File: src/rtl/trace_pkg.sv
// Shared definitions for the retirement-trace capture buffer: FSM state
// encoding and the width of one stored trace entry.
package trace_pkg;

  typedef enum logic [2:0] {
    ST_IDLE    = 3'd0,
    ST_PRE     = 3'd1,
    ST_POST    = 3'd2,
    ST_FROZEN  = 3'd3,
    ST_READOUT = 3'd4
  } trace_state_e;

  // One entry packs {pc, rd, we, wdata}.
  function automatic int entry_width(input int pc_w, input int reg_w, input int data_w);
    return pc_w + reg_w + 1 + data_w;
  endfunction

endpackage

File: src/rtl/trace_mem.sv
// Trace storage: flop array with one synchronous write port and one
// combinational read port. Data is deliberately not reset; only the
// pointers and counters in the controller define which entries are valid.
module trace_mem #(
  parameter int DEPTH = 16,
  parameter int WIDTH = 70,
  parameter int AW    = 4
) (
  input  logic             clk,
  input  logic             we,
  input  logic [AW-1:0]    waddr,
  input  logic [WIDTH-1:0] wdata,
  input  logic [AW-1:0]    raddr,
  output logic [WIDTH-1:0] rdata
);

  logic [WIDTH-1:0] mem_r [DEPTH];

  // Write the captured entry at the controller's write pointer.
  always_ff @(posedge clk) begin
    if (we) begin
      mem_r[waddr] <= wdata;
    end
  end

  assign rdata = mem_r[raddr];

endmodule

File: src/rtl/trace_buffer.sv
// Retirement-trace capture buffer. Snoops committed instructions into a
// circular buffer, freezes a programmable number of commits after a PC-match
// trigger, then drains the frozen window oldest-first over valid/ready.
module trace_buffer
  import trace_pkg::*;
#(
  parameter int PC_WIDTH       = 32,
  parameter int DATA_WIDTH     = 32,
  parameter int REG_ADDR_WIDTH = 5,
  parameter int DEPTH          = 16,
  parameter int POST_TRIG      = 8
) (
  input  logic                       clk,
  input  logic                       rst_n,
  input  logic                       commit_valid,
  input  logic [PC_WIDTH-1:0]        commit_pc,
  input  logic [REG_ADDR_WIDTH-1:0]  commit_rd,
  input  logic                       commit_we,
  input  logic [DATA_WIDTH-1:0]      commit_wdata,
  input  logic                       arm,
  input  logic                       trig_en,
  input  logic [PC_WIDTH-1:0]        trig_pc,
  input  logic                       rd_start,
  input  logic                       rd_ready,
  output logic                       rd_valid,
  output logic [PC_WIDTH-1:0]        rd_pc,
  output logic [REG_ADDR_WIDTH-1:0]  rd_rd,
  output logic                       rd_we,
  output logic [DATA_WIDTH-1:0]      rd_wdata,
  output logic                       rd_last,
  output logic [2:0]                 state_o,
  output logic [$clog2(DEPTH):0]     count_o
);

  localparam int AW      = $clog2(DEPTH);
  localparam int CW      = AW + 1;
  localparam int ENTRY_W = entry_width(PC_WIDTH, REG_ADDR_WIDTH, DATA_WIDTH);
  localparam logic [CW-1:0] FULL    = CW'(DEPTH);
  localparam logic [CW-1:0] POST_LD = CW'(POST_TRIG);
  localparam logic [CW-1:0] ONE_C   = CW'(1);
  localparam logic [AW-1:0] ONE_P   = AW'(1);

  trace_state_e        state_r,    state_s;
  logic [AW-1:0]       wr_ptr_r,   wr_ptr_s;
  logic [AW-1:0]       rd_ptr_r,   rd_ptr_s;
  logic [CW-1:0]       count_r,    count_s;
  logic [CW-1:0]       post_cnt_r, post_cnt_s;
  logic [CW-1:0]       remain_r,   remain_s;
  logic                wr_en_s;
  logic                trig_hit_s;
  logic [ENTRY_W-1:0]  wr_entry_s;
  logic [ENTRY_W-1:0]  rd_entry_s;

  assign trig_hit_s = trig_en && (commit_pc == trig_pc);
  assign wr_entry_s = {commit_pc, commit_rd, commit_we, commit_wdata};

  trace_mem #(
    .DEPTH (DEPTH),
    .WIDTH (ENTRY_W),
    .AW    (AW)
  ) u_mem (
    .clk   (clk),
    .we    (wr_en_s),
    .waddr (wr_ptr_r),
    .wdata (wr_entry_s),
    .raddr (rd_ptr_r),
    .rdata (rd_entry_s)
  );

  // Next-state, pointer and counter logic; arm overrides everything.
  always_comb begin
    state_s    = state_r;
    wr_ptr_s   = wr_ptr_r;
    rd_ptr_s   = rd_ptr_r;
    count_s    = count_r;
    post_cnt_s = post_cnt_r;
    remain_s   = remain_r;
    wr_en_s    = 1'b0;
    if (arm) begin
      state_s    = ST_PRE;
      wr_ptr_s   = {AW{1'b0}};
      count_s    = {CW{1'b0}};
      post_cnt_s = {CW{1'b0}};
      remain_s   = {CW{1'b0}};
    end else begin
      case (state_r)
        ST_IDLE: begin
          state_s = ST_IDLE;
        end
        ST_PRE, ST_POST: begin
          if (commit_valid) begin
            wr_en_s  = 1'b1;
            wr_ptr_s = wr_ptr_r + ONE_P;
            // Saturating count: once full, each write overwrites the oldest.
            if (count_r != FULL) begin
              count_s = count_r + ONE_C;
            end else begin
              count_s = count_r;
            end
            if (state_r == ST_PRE) begin
              if (trig_hit_s) begin
                if (POST_TRIG == 0) begin
                  state_s = ST_FROZEN;
                end else begin
                  state_s    = ST_POST;
                  post_cnt_s = POST_LD;
                end
              end else begin
                state_s = ST_PRE;
              end
            end else begin
              post_cnt_s = post_cnt_r - ONE_C;
              if (post_cnt_r == ONE_C) begin
                state_s = ST_FROZEN;
              end else begin
                state_s = ST_POST;
              end
            end
          end else begin
            state_s = state_r;
          end
        end
        ST_FROZEN: begin
          if (rd_start) begin
            // Oldest entry sits at wr_ptr once the buffer has wrapped.
            if (count_r == FULL) begin
              rd_ptr_s = wr_ptr_r;
            end else begin
              rd_ptr_s = {AW{1'b0}};
            end
            remain_s = count_r;
            if (count_r == {CW{1'b0}}) begin
              state_s = ST_IDLE;
            end else begin
              state_s = ST_READOUT;
            end
          end else begin
            state_s = ST_FROZEN;
          end
        end
        ST_READOUT: begin
          if (rd_ready) begin
            rd_ptr_s = rd_ptr_r + ONE_P;
            remain_s = remain_r - ONE_C;
            if (remain_r == ONE_C) begin
              state_s = ST_IDLE;
            end else begin
              state_s = ST_READOUT;
            end
          end else begin
            state_s = ST_READOUT;
          end
        end
        default: begin
          state_s = ST_IDLE;
        end
      endcase
    end
  end

  // Control state registers with asynchronous reset.
  always_ff @(posedge clk or negedge rst_n) begin
    if (!rst_n) begin
      state_r    <= ST_IDLE;
      wr_ptr_r   <= {AW{1'b0}};
      rd_ptr_r   <= {AW{1'b0}};
      count_r    <= {CW{1'b0}};
      post_cnt_r <= {CW{1'b0}};
      remain_r   <= {CW{1'b0}};
    end else begin
      state_r    <= state_s;
      wr_ptr_r   <= wr_ptr_s;
      rd_ptr_r   <= rd_ptr_s;
      count_r    <= count_s;
      post_cnt_r <= post_cnt_s;
      remain_r   <= remain_s;
    end
  end

  // Readout fields are forced to zero when not valid so reset and idle
  // never expose undefined memory contents.
  assign rd_valid = (state_r == ST_READOUT);
  assign rd_last  = rd_valid && (remain_r == ONE_C);
  assign rd_pc    = rd_valid ? rd_entry_s[ENTRY_W-1 -: PC_WIDTH] : {PC_WIDTH{1'b0}};
  assign rd_rd    = rd_valid ? rd_entry_s[DATA_WIDTH+1 +: REG_ADDR_WIDTH] : {REG_ADDR_WIDTH{1'b0}};
  assign rd_we    = rd_valid ? rd_entry_s[DATA_WIDTH] : 1'b0;
  assign rd_wdata = rd_valid ? rd_entry_s[DATA_WIDTH-1:0] : {DATA_WIDTH{1'b0}};
  assign state_o  = state_r;
  assign count_o  = count_r;

endmodule

File: config.mk
export PLATFORM = ihp-sg13g2
export DESIGN_NAME = trace_buffer
export DESIGN_NICKNAME = d
export VERILOG_FILES = /design/src/rtl/trace_pkg.sv /design/src/rtl/trace_mem.sv /design/src/rtl/trace_buffer.sv
export SDC_FILE = /design/constraint.sdc
export NUM_CORES = 1
export LEC_CHECK = 0
export BUFFER_PORTS_ARGS = -buffer_cell sg13g2_buf_2
export CORE_MARGIN = 24
export CORE_UTILIZATION = 55
export CTS_CLUSTER_SIZE = 6
export DETAILED_ROUTE_END_ITERATION = 8
export GPL_TIMING_DRIVEN = 0
export PLACE_DENSITY = 0.75
export SYNTH_ARGS = -nofsm -noshare
export SYNTH_HDL_FRONTEND = slang
export SYNTH_SLANG_ARGS = --single-unit
File: constraint.sdc
create_clock -name clk -period 1.75 [get_ports clk]
set_clock_uncertainty 0.05 [all_clocks]
set_input_delay 0.0875 -clock clk [delete_from_list [all_inputs] [get_ports clk]]
set_output_delay 0.0875 -clock clk [all_outputs]
set_load 0.02 [all_outputs]
* Word-level counts from Yosys, hierarchy flattened
Memories as Yosys holds them, arrays and structs flattened. Cells that the tools add are included.
Storage, ports and cells: register bits 26, memory bits (writable) 1120, bits of input ports 109, output and inout port bits 80, logic and storage cells 81, memories 1
Operators by class: $add $sub $neg 5, equality and inequality tests 15, muxes and demuxes 39, bitwise logic cells 1, reduce and logical (&&, ||, !) cells 14
Memories:
- u_mem.mem_r | depth 16, bits a word 70, read ports 1, clocked after memory_dff 0, write ports 1, RTL line trace_mem.sv:17 | logic [WIDTH-1:0] mem_r [DEPTH];
Operators by type and width (count):
- 5-bit two-way mux | 13
- 32-bit two-way mux | 2
- 32-bit equality test | 1
- 4-bit two-way mux | 6
- 3-bit two-way mux | 7
- 3-bit inequality test (second input constant) | 4
- 5-bit by 1-bit equality test with 1-bit output (second input constant) | 2
- 5-bit one-hot mux with 2 select lines | 1
- 5-bit by 1-bit subtractor with 5-bit output (second input constant) | 2
- 3-bit one-hot mux with 3 select lines | 1
- 3-bit AND reduction | 3
- 4-bit by 1-bit adder with 4-bit output (second input constant) | 2
- 4-bit one-hot mux with 2 select lines | 1
- 2-bit nonzero test | 4
- 1-bit two-way mux | 7
- 3-bit by 2-bit equality test with 1-bit output (second input constant) | 2
- 5-bit by 1-bit adder with 5-bit output (second input constant) | 1
- 5-bit equality test (second input constant) | 1
- 5-bit zero test | 1
- 5-bit inequality test (second input constant) | 1
- 2-bit inequality test (second input constant) | 2
- 4-bit AND reduction | 1
- 3-bit by 1-bit equality test with 1-bit output (second input constant) | 1
- 3-bit equality test (second input constant) | 1
- other kinds (6) | 7

* Depth between registers and ports, before layout
Gate-level depths: netlist (run 1).
depth after elaboration 7, mapped depth 10, mapped depth without buffers 6

* Modules after synthesis
A second synthesis (run 1) with hierarchy kept.
Unflattened totals: cell total of the unflattened synthesis 3439, area total of the unflattened synthesis 98971.8 um^2
Modules (own cells, without submodules):
- trace_mem | instances 1, cells an instance 3131, area each 94906.0 um^2, sequential area each 54867.5 um^2
- trace_buffer | instances 1, cells an instance 308, area each 4065.8 um^2, sequential area each 1273.7 um^2

* Least setup slack after synthesis (run 1)
No wires, ideal clock.
kind register to register, start register state_r[1], in the netlist state_o[1], end memory u_mem.mem_r[15][0], library setup time 0.118 ns, arrival 1.409 ns, data required time 1.582 ns, slack 0.173 ns, stages on the path, launching flop included 11, buffers on the path 5, period minus slack after synthesis 1.577 ns, cell sequence dfrbpq_1 > buf_16 > xnor2_1 > nor2_2 > buf_8 > and4_1 > buf_8 > nand3_1 > buf_8 > buf_16 > mux2_1
On the way: cells in the longest elaborated chain, start to end 6, elaborated cells on any way between the ends 7
RTL lines:
- start: declaration | RTL line trace_buffer.sv:43 | trace_state_e state_r, state_s;
- start signal: assignment | RTL line trace_buffer.sv:171 | state_r <= state_s;
- 3-bit by 1-bit equality test with 1-bit output / 3-bit by 2-bit equality test with 1-bit output (equally long branches) | RTL line trace_buffer.sv:86 | case (state_r)
- 2-bit OR reduction (*) | RTL line trace_buffer.sv:86
- 1-bit two-way mux (*) | RTL line trace_buffer.sv:86
- 1-bit two-way mux (*) | RTL line trace_buffer.sv:79 | if (arm) begin
- 1-bit two-way mux (*) | RTL line trace_mem.sv:21 | if (we) begin
- 1-bit two-way mux (implied by the code) (*) | RTL line trace_mem.sv:22 | mem_r[waddr] <= wdata;
- end: declaration | RTL line trace_mem.sv:17
Every way passes the cells marked *; elsewhere a longest branch is shown, timed or not.

* Final worst setup path (run 1)
start register rd_ptr_r[0], end output rd_wdata[30]
On the way: cells in the longest elaborated chain, start to end 2
RTL lines:
- start: declaration | RTL line trace_buffer.sv:45 | logic [AW-1:0] rd_ptr_r, rd_ptr_s;
- start signal: assignment | RTL line trace_buffer.sv:166 | rd_ptr_r <= {AW{1'b0}};
- start signal: assignment | RTL line trace_buffer.sv:173 | rd_ptr_r <= rd_ptr_s;
- memory 16 x 70 bit
- 32-bit two-way mux | RTL line trace_buffer.sv:187 | assign rd_wdata = rd_valid ? rd_entry_s[DATA_WIDTH-1:0] : {DATA_WIDTH{1'b0}};
- end: declaration | RTL line trace_buffer.sv:29 | output logic [DATA_WIDTH-1:0] rd_wdata,
Every way passes these cells.

==> results of run 1 <==
## power by group through the flow
stage / Combinational (mW) / Clock [mW] / Sequential, mW
global route: 12.3 / 29.9 / 42.2
floorplan: 7.87 / 0 / 41.6
global placement: 10.0 / 0 / 42.0
finish: 11.6 / 28.9 / 42.0
detailed placement: 10.5 / 0 / 42.1
CTS: 11.5 / 28.8 / 41.9
## what timing repair did
action | 4_1_cts | 5_1_grt
pin swaps | 38 | 30
resized for setup | 702 | 155
endpoints found under the hold margin | 557 | 0
hold buffers | 79 | 0
setup endpoints to repair | 980 | 819
setup buffers | 42 | 32
## placed cells by master (no fill, tap or decap), drive strengths merged, types with 17 or more instances in the layout
| cell type | netlist | routed |
|---|---|---|
| tiehi | 1 | 1120 |
| nor2 | 24 | 24 |
| a21oi | 18 | 18 |
| buf | 401 | 1093 |
| dlygate4sd3 | 0 | 79 |
| dfrbpq | 1146 | 1146 |
| mux2 | 1124 | 1124 |
| nand3 | 18 | 18 |
| o21ai | 17 | 17 |
| nand2 | 22 | 22 |
| xor2 | 37 | 37 |
| and2 | 74 | 74 |
| mux4 | 350 | 350 |
## cell type report
type | count | share of cell area [%]
Clock buffer | 241 | 8.54
Inverter | 7 | 0.0397
Multi-Input combinational cell | 1761 | 28.7
Sequential cell | 1146 | 43.8
Buffer | 389 | 4.85
Timing Repair Buffer | 542 | 7.70
Tie cell | 1120 | 6.35
## worst register-to-register path, stage delays in order (launching register included)
cell and delay (ps):
dfrbpq_2 200, buf_1 80, xnor2_1 160, nor4_2 190
buf_4 160, nand3_1 150, buf_8 160, buf_4 110
buf_2 170, mux2_1 170
## logic make-up (layout without fill, tap and decap cells)
| family | Yosys count | count (layout) | synth area share, % |
|---|---|---|---|
| muxes | 1474 | 1474 | 34.5 |
| DFF | 1146 | 1146 | 57.4 |
| buffers and inverters | 408 | 1179 | 5.16 |
| and+or+nand+nor | 201 | 201 | 1.91 |
| AOI/OAI and AO/OA | 45 | 45 | 0.460 |
| xor gates and xnor gates | 41 | 41 | 0.608 |
| other | 1 | 1120 | 0.00742 |
## per-stage QoR
stage	TNS, ps	util [%]	cell area [sq um]	setup WS [ps]
after CTS	-12980	72.3	127000	-233
final	-5930	73.1	128000	-154
after detailed placement	-310190	62.2	109000	-1150
after global routing	-21770	73.1	128000	-314
after floorplan	0	-	106000	173
after global placement	-25860	61.1	107000	-902
## sequential cells by signal, summed over array words and instances, names as in the netlist
signal / flops
count_o: 5
post_cnt_r: 5
rd_ptr_r: 4
remain_r: 5
state_o: 3
u_mem.mem_r: 1120
wr_ptr_r: 4
## path summary, 6_finish.rpt
path / from / end / slack (ps) / depth (start not counted)
worst max-delay path: rd_ptr_r[0] / rd_wdata[30] / -150 / 9
worst min-delay path: commit_pc[31] / u_mem.mem_r[10][69] / 90 / 3
worst max register to register: state_o[0] / u_mem.mem_r[5][13] / 30 / 9
worst min register to register: u_mem.mem_r[14][27] / u_mem.mem_r[14][27] / 260 / 1
max in group asynchronous: rst_n / rd_ptr_r[2] / 970 / 4
min in group asynchronous: rst_n / wr_ptr_r[0] / 340 / 3
## routing by layer
layer	wire length (um)	part of all wire, %	vias up
Metal1	-	-	16300
Metal5	133	0.061	-
Metal3	95400	44	556
Metal4	5420	2.5	9
Metal2	116000	54	15700
==> results, run 1 <==
- In the final design database the tool counted 5,316 nets.
- The global-route track usage on Metal2 is 30.2%.
- The vertical die dimension is 470 um.
- The first routing iteration left approximately 1.6k violations.
- The post-synthesis cell type with the largest combined area is dfrbpq_1.
- In this run the worst hold path is classified as in2reg.
- The shortest clock period the worst path allows after layout is ~1900 ps.
- The max-fanout violation count is 1.
- Headroom to the max-slew limit came out at between 70 and 80%.
- The area of the multi-input gates is 36,700 sq um.
- The hold slack is 91.5 ps.
- The initial utilization of the core area, before any placement, comes to a little under three fifths.
- The insertion delay of the later-clocked pin in the worst-skew pair is 420 ps.
- The final total power is between 80 and 90 mW.
- The worst setup path is captured at an output port.
- In the final layout, flip-flops and latches occupy 56,200 sq um.
- Dividing the detail-routed via count by the number of cells gives slightly above 6.
- The synthesized area divided by synthesized cell count is 29.5 sq um.
- The largest driver fanout on the critical path is 8.
- Yosys instantiated no cell more often than dfrbpq_1.
- The share of total power in sequential cells is 50.9%.
- Of the total power, combinational logic draws 14.1%.
- The signal on the critical path passes through buf_16, buf_8, buf_16, buf_8, buf_8, mux4_1, mux4_1, and2_2, buf_8.
- The pre-antenna-repair detailed-routing pass consisted of 5 iterations.
- Tap insertion was completed with 0 tapcells.
- The filler cells instantiated in the layout total 6,310.
- The H-tree depth is 5.
- The synthesis-to-finish area growth is 30.9%.
- Data arrives at the worst endpoint at roughly 1800 ps.
- The routing layer with the top usage in global route is Metal2.
- Global routing used around an eighth of the available tracks across all layers.
- The flow ran to the end, but the final reports show violations.
- Across all setup checks in the final design, the least slack found is -154 ps.
- Summed over all layers, the global routing overflow is 0.
- In the synthesized netlist the dominant register cell turns out to be dfrbpq_1.
- Across the run, the number of max-cap violations was 0.
- The warning count from the yosys run is 1.
- The final reports fail on fanout limit, setup timing.
- The highest attainable clock frequency is between 0.5 and 0.6 GHz.
- The final instance count without filler cells is 5,206.
- The required time of the worst setup path is 1610 ps.
- Cells with a size suffix above 1 make up 16.5% of the layout.
- The via count of the first global-routing pass is around 35k.
- In the synthesized netlist, the cells that appear most often are dfrbpq_1 (1,146), mux2_1 (1,124), mux4_1 (350), buf_1 (223), and2_1 (74).
- The kind of critical path is reg2out.
- The post-synthesis sequential element count is 1,146.
- Setup repair after global routing could not meet its margin everywhere.
- The leakage component of the power is 4250 nW.
- The die is ~470 um wide.
- The total net switching power is 15.0 mW.
- The global-route track usage on Metal3 is 19.9%.
- Once detail routing completed, the nets flagged for antenna violations numbered 0.
- The count of mapped cells out of synthesis is between 3k and 4k.
- The routed via count is 32.5k.
- Entering global routing, the biggest net connects 17 pins.
- The first global-routing pass estimated 307 mm of wire.
- The number of buffers added on ports is 116.
- In this run switching power makes up between 15 and 20% of total power.
- The initial antenna violation count came to 2.
- During I/O placement, the number of pins put on the boundary was 189.
- The row count is 110.
- The buffers plus inverters on the worst setup path is 6.
- The number of CTS-inserted buffers is 240.
- The core area is ~180,000 sq um.
- The buffer depth of the longest clock path is 4.
- The clock-pin slew of the registers on the worst-case setup and hold paths is roughly 20 ps.
- The max-slew violation count is 0.
- Clock tree synthesis selected as its root buffer the cell buf_16.
- The number of different library cells used by synthesis comes to 35.
- By instance count, the cell type seen most on the critical path is buf_8.
- The power share of the clock group is 35.0%.
- The number of antenna diodes in the final layout is 0.
- The internal power of the cells totals 67.5 mW.
- The share of synthesized area in the top cell type comes to 57.4%.
- The cell type group with the largest total delay on the critical path is buffers and inverters.
- The final weighted congestion of routability-driven global placement is slightly below 0.5.
- The highest cell delay on the worst timing path is ~240 ps.
- TritonCTS built the clock tree.
- The post-route clock period utilization is 109%.
- The Metal4 track demand over resource is 0.476%.
- The transition time at the pin with the least slew margin is 617 ps.
- Summing every instance area after synthesis gives between 90,000 and 100,000 sq um.
- Setup violations remaining at the end of the flow were counted as 70.
- Summed over all layers, the routed wires come to 217 mm.
- The maximum vdd ir drop is between 20 and 25 mV.
- STA classifies the critical path startpoint as a flip-flop.
- The part of the Yosys area used for sequential elements is a little under three fifths.
- The number of placed instances, taps included is 4,826.
- After detailed routing, the average wire length per cell comes to 41.7 um.
- The final hold violation count came to 0.
- The slowest stage of the critical path belongs to the cell mux4_1.
- After synthesis, the cell types taking the most area are dfrbpq_1 (57%), mux2_1 (21%), mux4_1 (14%).
- The number of clock sinks is roughly 1.1k.
- The die covers around 220,000 sq um.
- The HPWL after detailed placement is 158 mm.
- The power density normalized to cell area is 644 nW/um^2.
- In the routed design, unresolved DRC markers number 0.
(Power assumes the default switching activity.)
==> run 2: changes to the inputs <==
--- a/config.mk
+++ b/config.mk
@@ -14,4 +14,5 @@
 export PLACE_DENSITY = 0.75
 export SYNTH_ARGS = -nofsm -noshare
 export SYNTH_HDL_FRONTEND = slang
+export SYNTH_HIERARCHICAL = 1
 export SYNTH_SLANG_ARGS = --single-unit
==> results, run 2 <==
- STA classifies the critical path endpoint as a flip-flop.
- The residual overflow from global routing came to 0 (unchanged).
- The tap cell count is 0 (unchanged).
- The final reports fail on fanout limit, setup timing.
- The power density normalized to cell area came to 541 nW/um^2 (-16%).
- The buffer depth of the longest clock path is 4 (unchanged).
- The area growth from synthesis to layout is 40.7%.
- The worst setup path is launched from a flip-flop.
- The overall die area is 223,000 sq um (+1.0%).
- The via count of the first global-routing pass is 37.3k (+7.0%).
- The I/O pin count is 189 (unchanged).
- The H-tree depth came to 5 (unchanged).
- The global-route usage over all layers was 13.4% (+1.1 points).
- The area taken by flip-flops and latches is 56,200 sq um (about the same).
- The final weighted congestion of routability-driven global placement is 0.499 (+1.1%).
- The area of the multi-input gates is 36,000 sq um (-2.0%).
- The number of nets still failing antenna checks after routing is 0 (unchanged).
- Traced cell by cell, the critical path runs through buf_8, buf_16, xor2_1, and2_2, buf_8, nor2b_2, nand3_1, buf_4, buf_8, nor3_2, buf_8, buf_16, buf_16, buf_16, mux2_1.
- The row count came to 111 (+0.91%).
- The critical path is of the reg2reg type.
- The reg-to-reg endpoint is u_mem/mem_r[3][58].
- The total standard cell area after synthesis is 99,000 sq um (+1.2%).
- The post-route clock period utilization was 117% (+8.0 points).
- The part of the Yosys area used for sequential elements is 56.7% (-0.66 points).
- The warning count from the yosys run is 4 (+3).
- The max-cap violation count came to 0 (unchanged).
- The largest driver fanout on the critical path was 8 (unchanged).
- For this run, the leading register cell type out of synthesis is dfrbpq_1.
- The leakage component of the power is 4150 nW (-2.3%).
- The transition time at the pin with the least slew margin is 536 ps (-81.1 ps).
- The filler cell count is 5,398 (-14%).
- The maximum vdd ir drop is 8.70 mV (-62%).
- The clock-pin slew of the registers on the worst-case setup and hold paths is 20 ps (about the same).
- The maximum number of pins on one net before global-route repair was 17 (unchanged).
- The synthesized design spends more area on one cell type than any other, namely dfrbpq_1.
- The number of violations reported at the end of detailed-routing iteration 0 was 2,755 (+69%).
- The cell type group with the largest total delay on the critical path is buffers and inverters.
- The max-slew violation count is 0 (unchanged).
- The highest attainable clock frequency is 0.489 GHz (-6.9%).
- The routed via count was 36.8k (+13%).
- The startpoint of the worst hold path is commit_pc[17].
- The setup slack after layout is -294 ps (-140 ps).
- The insertion delay of the later-clocked pin in the worst-skew pair is 420 ps (about the same).
- The worst reg-to-reg setup slack is -290 ps (-320 ps).
- The number of buffers added on ports is 149 (+28%).
- The wire length after detailed routing is 255 mm (+18%).
- The most frequent standard cell in the layout excluding fill and tap cells is dfrbpq_1.
- The number of endpoints failing setup at the final stage is 1,191 (+1600%).
- The depth of the worst register-to-register path is 15 (+6).
- The buffers plus inverters on the worst setup path is 9 (+3).
- The number of different library cells in the post-synthesis netlist is 35 (unchanged).
- The highest-delay cell along the critical path is dfrbpq_2.
- The wire length per cell was 45.6 um (+9.4%).
- The wire length of the first global-routing pass is 335 mm (+9.0%).
- The max-fanout violation count is 1 (unchanged).
- The proportion of netlist area held by the largest area contributor is 56.7% (-0.66 points).
- In the synthesized netlist, the cells that appear most often are dfrbpq_1 (1,146), mux2_1 (1,120), mux4_1 (280), buf_1 (162), a22oi_1 (147).
- In the post-synthesis netlist, the biggest area contributors are dfrbpq_1 (57%), mux2_1 (21%), mux4_1 (11%).
- The vertical die dimension is 472 um (+0.52%).
- The layout net count was 5,708 (+7.4%).
- CTS placed an instance of buf_16 at the clock tree root.
- The shortest clock period the worst path allows after layout is 2040 ps (+140 ps).
- The setup slack after placement is -1120 ps (+31.9 ps).
- The initial antenna violation count was 3 (+1).
- The hold path depth is 3 (unchanged).
- The post-synthesis sequential element count came to 1,146 (unchanged).
- The reg-to-reg critical path startpoint is state_o[0].
- The number of CTS-inserted buffers is 240 (unchanged).
- The number of clock sinks is 1,146 (unchanged).
- The die boundary width is 472 um (+0.52%).
- The tightest min-delay check is of the in2reg type.
- The estimated wirelength of the detail-placed design was 160 mm (+1.6%).
- The average via count per standard cell came to 6.58 (+5.5%).
- The count of mapped cells out of synthesis was 3,439 (+3.7%).
- The number of search-and-repair iterations in the first detailed-routing pass is 5 (unchanged).
- The share of cells above drive strength 1 is 20.0% (+3.4 points).
- The required time of the worst setup path came to 1990 ps (+380 ps).
- The highest cell delay on the worst timing path is 190 ps (-50 ps).
- Setup repair after global routing could not meet its margin everywhere.
- The hold slack came to 68.0 ps (-23.5 ps).
- The final hold violation count came to 0 (unchanged).
- The antenna diode instance count is 0 (unchanged).
- The endpoint arrival time on the critical path is 2290 ps (+520 ps).
- The synthesized area divided by synthesized cell count is 28.8 sq um (-2.5%).
- The top cell types in the final layout, fill and taps aside, are dfrbpq_1 (1,139), mux2_1 (1,120), tiehi (1,120).
- The core area is 178,000 sq um (+1.5%).
- The starting density of the core is 55.7% (-0.17 points).
- The flow ran to the end, but the final reports show violations.
- The end point of the worst hold path is u_mem/mem_r[12][55].
- The register with the highest flop count is u_mem/mem_r.
- The TritonCTS clock tree is built.
- The number of flip-flops under the largest register name is 1,120 (unchanged).
- The remaining max-slew budget at the tightest pin is 78.6% (+3.2 points).
- The residual DRC count is 0 (unchanged).
- Among all cell types in the netlist, the one instantiated most often is dfrbpq_1.
run 2: changes by cell type after synthesis, moves of 8 or more:
cell / change
nand2_1: +65
mux4_1: -70
buf_8: +29
nor2_2: +8
nand3_1: -9
buf_16: +41
buf_4: -14
xor2_1: -29
xnor2_1: +27
nor4_1: -9
a22oi_1: +145
buf_1: -61
run 2: per-stage QoR:
step                total power [mW]  utilization (%)  instance area (sq um)  cells  TNS, ps
CTS                             74.2             76.1                 135000   5493  -108630
global route                    76.6             78.3                 139000   5598  -319660
detailed placement              44.6             62.2                 111000   4994  -817780
floorplan                       43.1                -                 107000   4558        0
global placement                44.2             61.0                 108000   4707   -77670
finish                          75.3             78.3                 139000   5598  -208170
run 2: per-layer routing:
layer | up-vias | wire length (um) | track usage (%)
Metal1 | 17100 | - | -
Metal2 | 18300 | 136000 | 33.5
Metal3 | 1388 | 103000 | 20.6
Metal4 | 10 | 15600 | 0.955
Metal5 | - | 49 | 0
run 2: worst reg2reg max path, stage by stage, from the launching register on:
cell,delay (ps)
dfrbpq_2,190
buf_8,80
buf_16,60
xor2_1,130
and2_2,150
buf_8,80
nor2b_2,160
nand3_1,130
buf_4,130
buf_8,80
nor3_2,120
buf_8,140
buf_16,100
buf_16,70
buf_16,70
mux2_1,170
run 2: layout make-up:
class,count,area share (%)
plain buffers,308,4.17
clock buffers,241,7.85
inverters,12,0.0495
multi-input cells,1889,25.9
flip-flops and latches,1146,40.3
tie cells,1120,5.84
repair buffers,882,15.9
run 2: where the power goes:
part	switching, mW	total, mW	internal (mW)
combinational	2.67	6.68	4.01
clock	9.19	29.2	20.0
sequential	0.957	39.4	38.5
total	12.8	75.3	62.5
run 2: kinds of logic after synthesis:
logic type / after synthesis / share of synthesized area, %
xor+xnor: 39 / 0.572
compound gates: 190 / 2.05
flops: 1146 / 56.7
buf+inv: 403 / 7.00
simple gates: 260 / 2.34
other cells: 1 / 0.00733
mux: 1400 / 31.3
run 2: worst max-delay path by stage:
stage | depth (start not counted) | end | from
after floorplan | 12 | u_mem/mem_r[2][0] | state_o[1]
after global placement | 7 | post_cnt_r[3] | commit_pc[24]
after global routing | 12 | rd_pc[11] | rd_ptr_r[2]
final | 15 | u_mem/mem_r[3][58] | state_o[0]
after detailed placement | 11 | rd_wdata[1] | state_o[2]
after CTS | 9 | rd_pc[28] | rd_ptr_r[2]
run 2: what timing repair did:
action,in CTS,in global routing
pin swaps,160,103
setup buffers,238,178
setup endpoints to repair,1200,1197
endpoints found under the hold margin,490,0
gates resized for setup,1108,296
hold buffers,73,0
